<file path="config.mk">
export PLATFORM = asap7
export DESIGN_NAME = conv_cfg_shadow_regfile
export DESIGN_NICKNAME = d
export VERILOG_FILES = /design/src/rtl/conv_cfg_shadow_regfile.sv
export SDC_FILE = /design/constraint.sdc
export NUM_CORES = 2
export LEC_CHECK = 0
export ABC_CLOCK_PERIOD_IN_PS = 605
export BUFFER_PORTS_ARGS = -buffer_cell BUFx2_ASAP7_75t_R
export CORE_MARGIN = 1
export CORE_UTILIZATION = 35
export CORNER = WC
export CTS_BUF_LIST = BUFx8_ASAP7_75t_R
export DETAILED_ROUTE_END_ITERATION = 8
export GPL_ROUTABILITY_DRIVEN = 0
export PLACE_DENSITY = 0.59
export SYNTH_ARGS = -nofsm -noshare
export SYNTH_HDL_FRONTEND = slang
export SYNTH_SLANG_ARGS = --single-unit
</file>
<file path="constraint.sdc">
# times in ps, capacitances in fF
create_clock -name clk -period 605 [get_ports clk]
set_clock_uncertainty 20 [all_clocks]
set_input_delay 121 -clock clk [delete_from_list [all_inputs] [get_ports clk]]
set_output_delay 121 -clock clk [all_outputs]
set_load 0.5 [all_outputs]
</file>
<file path="src/rtl/conv_cfg_shadow_regfile.sv">
// Double-buffered runtime-parameter register file for the convolution core.
// Host writes go to a shadow bank; an idle-gated commit copies it to the active bank.
module conv_cfg_shadow_regfile #(
    parameter int CFG_WORD_N = 16,
    parameter int DATA_WIDTH = 32,
    parameter int ADDR_WIDTH = 4
) (
    input  logic                             clk,
    input  logic                             rst_n,
    input  logic                             wr_en,
    input  logic [ADDR_WIDTH-1:0]            wr_addr,
    input  logic [DATA_WIDTH-1:0]            wr_data,
    input  logic [DATA_WIDTH/8-1:0]          wr_strb,
    output logic                             wr_err,
    input  logic                             rd_en,
    input  logic [ADDR_WIDTH-1:0]            rd_addr,
    input  logic                             rd_sel,
    output logic [DATA_WIDTH-1:0]            rd_data,
    output logic                             rd_vld,
    input  logic                             commit_req,
    input  logic                             commit_start,
    input  logic                             core_busy,
    output logic                             cfg_locked,
    output logic                             cfg_dirty,
    output logic                             commit_done,
    output logic                             cal_start,
    output logic [CFG_WORD_N*DATA_WIDTH-1:0] cfg_active
);

    localparam int NB = DATA_WIDTH / 8;

    localparam logic [1:0] S_IDLE  = 2'd0;
    localparam logic [1:0] S_WAIT  = 2'd1;
    localparam logic [1:0] S_COPY  = 2'd2;
    localparam logic [1:0] S_START = 2'd3;

    logic [1:0]            state_q, state_d;
    logic                  start_flag_q, start_flag_d;
    logic [DATA_WIDTH-1:0] shadow_q [CFG_WORD_N];
    logic [DATA_WIDTH-1:0] shadow_d [CFG_WORD_N];
    logic [DATA_WIDTH-1:0] active_q [CFG_WORD_N];
    logic                  dirty_q, dirty_d;
    logic                  wr_err_q, wr_err_d;
    logic                  done_q, done_d;
    logic [DATA_WIDTH-1:0] rd_data_q, rd_data_d;
    logic                  rd_vld_q;

    logic wr_in_range;
    logic rd_in_range;
    logic wr_ok;
    logic copy_now;

    assign wr_in_range = (int'(wr_addr) < CFG_WORD_N);
    assign rd_in_range = (int'(rd_addr) < CFG_WORD_N);
    assign wr_ok       = wr_en && (state_q == S_IDLE) && wr_in_range;
    assign copy_now    = (state_q == S_COPY);

    always_comb begin
        state_d      = state_q;
        start_flag_d = start_flag_q;
        unique case (state_q)
            S_IDLE: begin
                if (commit_req) begin
                    state_d      = S_WAIT;
                    start_flag_d = commit_start;
                end
            end
            S_WAIT: begin
                if (!core_busy) state_d = S_COPY;
                if (commit_req && commit_start) start_flag_d = 1'b1;
            end
            S_COPY: begin
                state_d = start_flag_q ? S_START : S_IDLE;
                if (commit_req && commit_start) start_flag_d = 1'b1;
            end
            default: begin
                state_d = S_IDLE;
                if (commit_req && commit_start) start_flag_d = 1'b1;
            end
        endcase
    end

    // Byte-masked merge into the addressed shadow word.
    always_comb begin
        shadow_d = shadow_q;
        if (wr_ok) begin
            for (int b = 0; b < NB; b++) begin
                if (wr_strb[b]) begin
                    shadow_d[wr_addr][b*8 +: 8] = wr_data[b*8 +: 8];
                end
            end
        end
    end

    always_comb begin
        dirty_d = dirty_q;
        if (wr_ok) begin
            dirty_d = 1'b1;
        end else if (copy_now) begin
            dirty_d = 1'b0;
        end
        wr_err_d = wr_en && !wr_ok;
        done_d   = copy_now;
    end

    always_comb begin
        rd_data_d = rd_data_q;
        if (rd_en) begin
            rd_data_d = '0;
            if (rd_in_range) begin
                rd_data_d = rd_sel ? active_q[rd_addr] : shadow_q[rd_addr];
            end
        end
    end

    always_ff @(posedge clk or negedge rst_n) begin
        if (!rst_n) begin
            state_q      <= S_IDLE;
            start_flag_q <= 1'b0;
            dirty_q      <= 1'b0;
            wr_err_q     <= 1'b0;
            done_q       <= 1'b0;
            rd_data_q    <= '0;
            rd_vld_q     <= 1'b0;
            for (int i = 0; i < CFG_WORD_N; i++) begin
                shadow_q[i] <= '0;
                active_q[i] <= '0;
            end
        end else begin
            state_q      <= state_d;
            start_flag_q <= start_flag_d;
            dirty_q      <= dirty_d;
            wr_err_q     <= wr_err_d;
            done_q       <= done_d;
            rd_data_q    <= rd_data_d;
            rd_vld_q     <= rd_en;
            for (int i = 0; i < CFG_WORD_N; i++) begin
                shadow_q[i] <= shadow_d[i];
                if (copy_now) active_q[i] <= shadow_q[i];
            end
        end
    end

    for (genvar g = 0; g < CFG_WORD_N; g++) begin : g_flat
        assign cfg_active[g*DATA_WIDTH +: DATA_WIDTH] = active_q[g];
    end

    assign wr_err      = wr_err_q;
    assign rd_data     = rd_data_q;
    assign rd_vld      = rd_vld_q;
    assign cfg_dirty   = dirty_q;
    assign commit_done = done_q;
    assign cfg_locked  = (state_q != S_IDLE);
    assign cal_start   = (state_q == S_START);

endmodule

</file>
==> impl_metrics.py <==
metrics = {
    "outcome": {
        "status": "complete, no violations",
    },
    "floorplanning": {
        "die_width_um": 49.9,
        "row_count": 176,
        "die_h_um": 49.9,
        "fp.coreArea_mm2": 0.00227,
        "num_io_pins": 602,
        "start_util": 0.353,
        "die-area_mm2": 0.00249,
    },
    "sta": {
        "fin_crit_sh": 0.922,
        "period_needed_ps": 558,
        "hold_ws_ps": 20.1,
        "worst_pin_slew_ps": 265,
        "fmax_ghz": 1.79,
        "finalSetupViolCount": 0,
        "hold_viol_final": 0,
        "max-slew-margin-rel": 0.172,
        "rsz0062_at_grt": "false",
        "drv_slew": 0,
    },
    "clock_tree": {
        "clkSinkCount": 1063,
        "cts_max_level": 4,
        "clock_path_buffers": 3,
        "cts_root_buffer": "BUFx8",
        "cts_tree": "done",
        "clock_latency_ps": 159,
        "numCtsBuffers": 140,
        "clk_pin_slew_ps": 22,
    },
    "synth": {
        "synth_top_cell_by_area": "DFFASRHQNx1",
        "synth_cell_types": 24,
        "syn-cell-area_um2": 802,
        "syn_avg_cell_area_um2": 0.140,
        "netlist_instances": 5732,
        "synth.area.top_cells": "DFFASRHQNx1 50%, NAND2x1 12%, OA21x2 8.8%, OA211x2 5.3%, AO21x1 5.1%",
        "synthFlopType": "DFFASRHQNx1",
        "async_flop_share": 1.00,
        "yosysWarnings": 1,
        "ys_ff_latch": 1063,
        "yosysTopAreaCellShare": 0.502,
        "seq_area_frac_synth": 0.502,
    },
    "critical_path": {
        "cp_max_fo": 8,
        "worstPathArrival_ps": 417,
        "cp-end-kind": "output pin",
        "critical_path_class": "reg2out",
        "required_ps": 464,
        "cp-start-kind": "flop",
    },
    "grt": {
        "grt_pass1_wl_um": 37000,
        "grtUsagem2": 0.315,
        "grt_pass1_vias": 51700,
        "grt_max_degree": 74,
        "gr-max-usage-layer": "M2",
        "grt_overflow": 0,
        "grt_use_m4": 0.0592,
        "m3_usage": 0.223,
        "track_usage": 0.125,
    },
    "detailed_routing": {
        "routedLengthm2_um": 10400,
        "wl_per_cell_um": 3.42,
        "ant_nets": 0,
        "m4_length_um": 3970,
        "vias": 62900,
        "drcViolationCount": 0,
        "firstDrtPassIters": 4,
        "drt_iter0_markers": 1977,
        "totalWireLength_um": 26900,
        "m3WireLength_um": 11700,
        "drt-vias-per-instance": 7.99,
    },
    "pwr": {
        "p_per_area_mw_per_mm2": 7940,
        "irDropWorstVdd_mv": 2.36,
        "leakagePower_nw": 8800,
    },
    "layout": {
        "final_nets": 7397,
        "n_antenna_cell": 0,
        "finalCoreUtilization": 0.410,
        "area_growth_syn_to_layout_pct": 16.0,
        "layout_common_cells": "1141 x NAND2x1, 1063 x DFFASRHQNx1, 1063 x TIEHIx1",
        "layout_commonest_cell": "NAND2x1",
        "drive_above_1_share": 0.295,
    },
    "job": {
        "maxCapViolCount": 0,
    },
    "worst_hold_path": {
        "holdCritPathClass": "in2reg",
    },
    "placement": {
        "dp_hpwl_um": 19800,
        "portBuffers": 601,
    },
}
## cells by family (layout without fill, tap and decap cells)
kind of cell,count (synthesis),after routing,share of synthesized area
other cells,1,1063,0.0000545
simple gates,1905,1905,0.211
compound gates,1587,1587,0.204
flops,1063,1063,0.502
buf+inv,1176,1821,0.0818
## report_power, final
group	total, mW	switching [mW]	internal [mW]
registers	3.19	0.539	2.65
logic	2.83	1.40	1.43
clock network	1.37	0.610	0.757
## registers in the layout, indices dropped and copies added, names as in the netlist
register and flops:
rd_data 32, state_q 2, commit_done 1, start_flag_q 1, wr_err 1, cfg_dirty 1
cfg_active 512, rd_vld 1, shadow_q 512
## worst paths after layout
check                            start              end  slack [ps]  cells after the start
max                         state_q[0]        cal_start          47                      3
min                        wr_data[23]    shadow_q[119]          20                      2
max reg2reg                 state_q[1]    shadow_q[401]          50                      7
min reg2reg                rd_data[23]      rd_data[23]          83                      2
max in group asynchronous        rst_n  cfg_active[345]         377                      3
min in group asynchronous        rst_n    shadow_q[299]          36                      3
## per-layer routing
metal,up-vias,part of all wire
M3,5047,0.43
M1,21000,-
M2,36200,0.39
M7,-,0
M5,10,0.030
M4,627,0.15
M6,0,0.00059
## cell type report
type,instances,area [um^2]
clock buffer,169,29.6
clock inverter,67,3.51
fill,11600,1340
inverter,718,31.6
multi-input combinational,3492,333
sequential,1063,403
tap,441,12.9
tie,1063,46.5
timing repair buffer,867,70.0
## stage by stage
stage / area [um^2] / setup TNS (ps) / power, mW / std cells / setup WS [ps]
floorplan: 848 / 0 / 5.10 / 6794 / 94.8
CTS: 930 / 0 / 7.40 / 7879 / 0.743
detailed placement: 896 / -14.0 / 6.04 / 7629 / -13.1
finish: 930 / 0 / 7.39 / 7880 / 47.0
global placement: 896 / -9.84 / 6.02 / 7629 / -7.42
global route: 930 / 0 / 7.65 / 7880 / 19.8
## critical path, cell delays in order (launching register included)
cell and delay (ps):
DFFASRHQNx1 126, BUFx2 66, NOR2x1 28, BUFx2 37
## synthesized netlist by cell type, drive strengths merged, types with 7 or more instances
| library cell | instances |
|---|---|
| AND3 | 107 |
| OR4 | 128 |
| AND4 | 13 |
| INV | 718 |
| AND5 | 25 |
| OA211 | 362 |
| OA21 | 691 |
| NOR2 | 314 |
| DFFASRHQN | 1063 |
| AND2 | 20 |
| BUF | 458 |
| AO22 | 14 |
| OR3 | 156 |
| OA31 | 7 |
| AO33 | 50 |
| NAND2 | 1141 |
| AO21 | 463 |
## timing repair
action,4_1_cts,5_1_grt
endpoints found under the hold margin,22,0
gates resized for setup,4,0
hold buffers,14,0
setup buffers,0,1
setup endpoints to repair,1,1
Power figures use the tool's default switching activity.
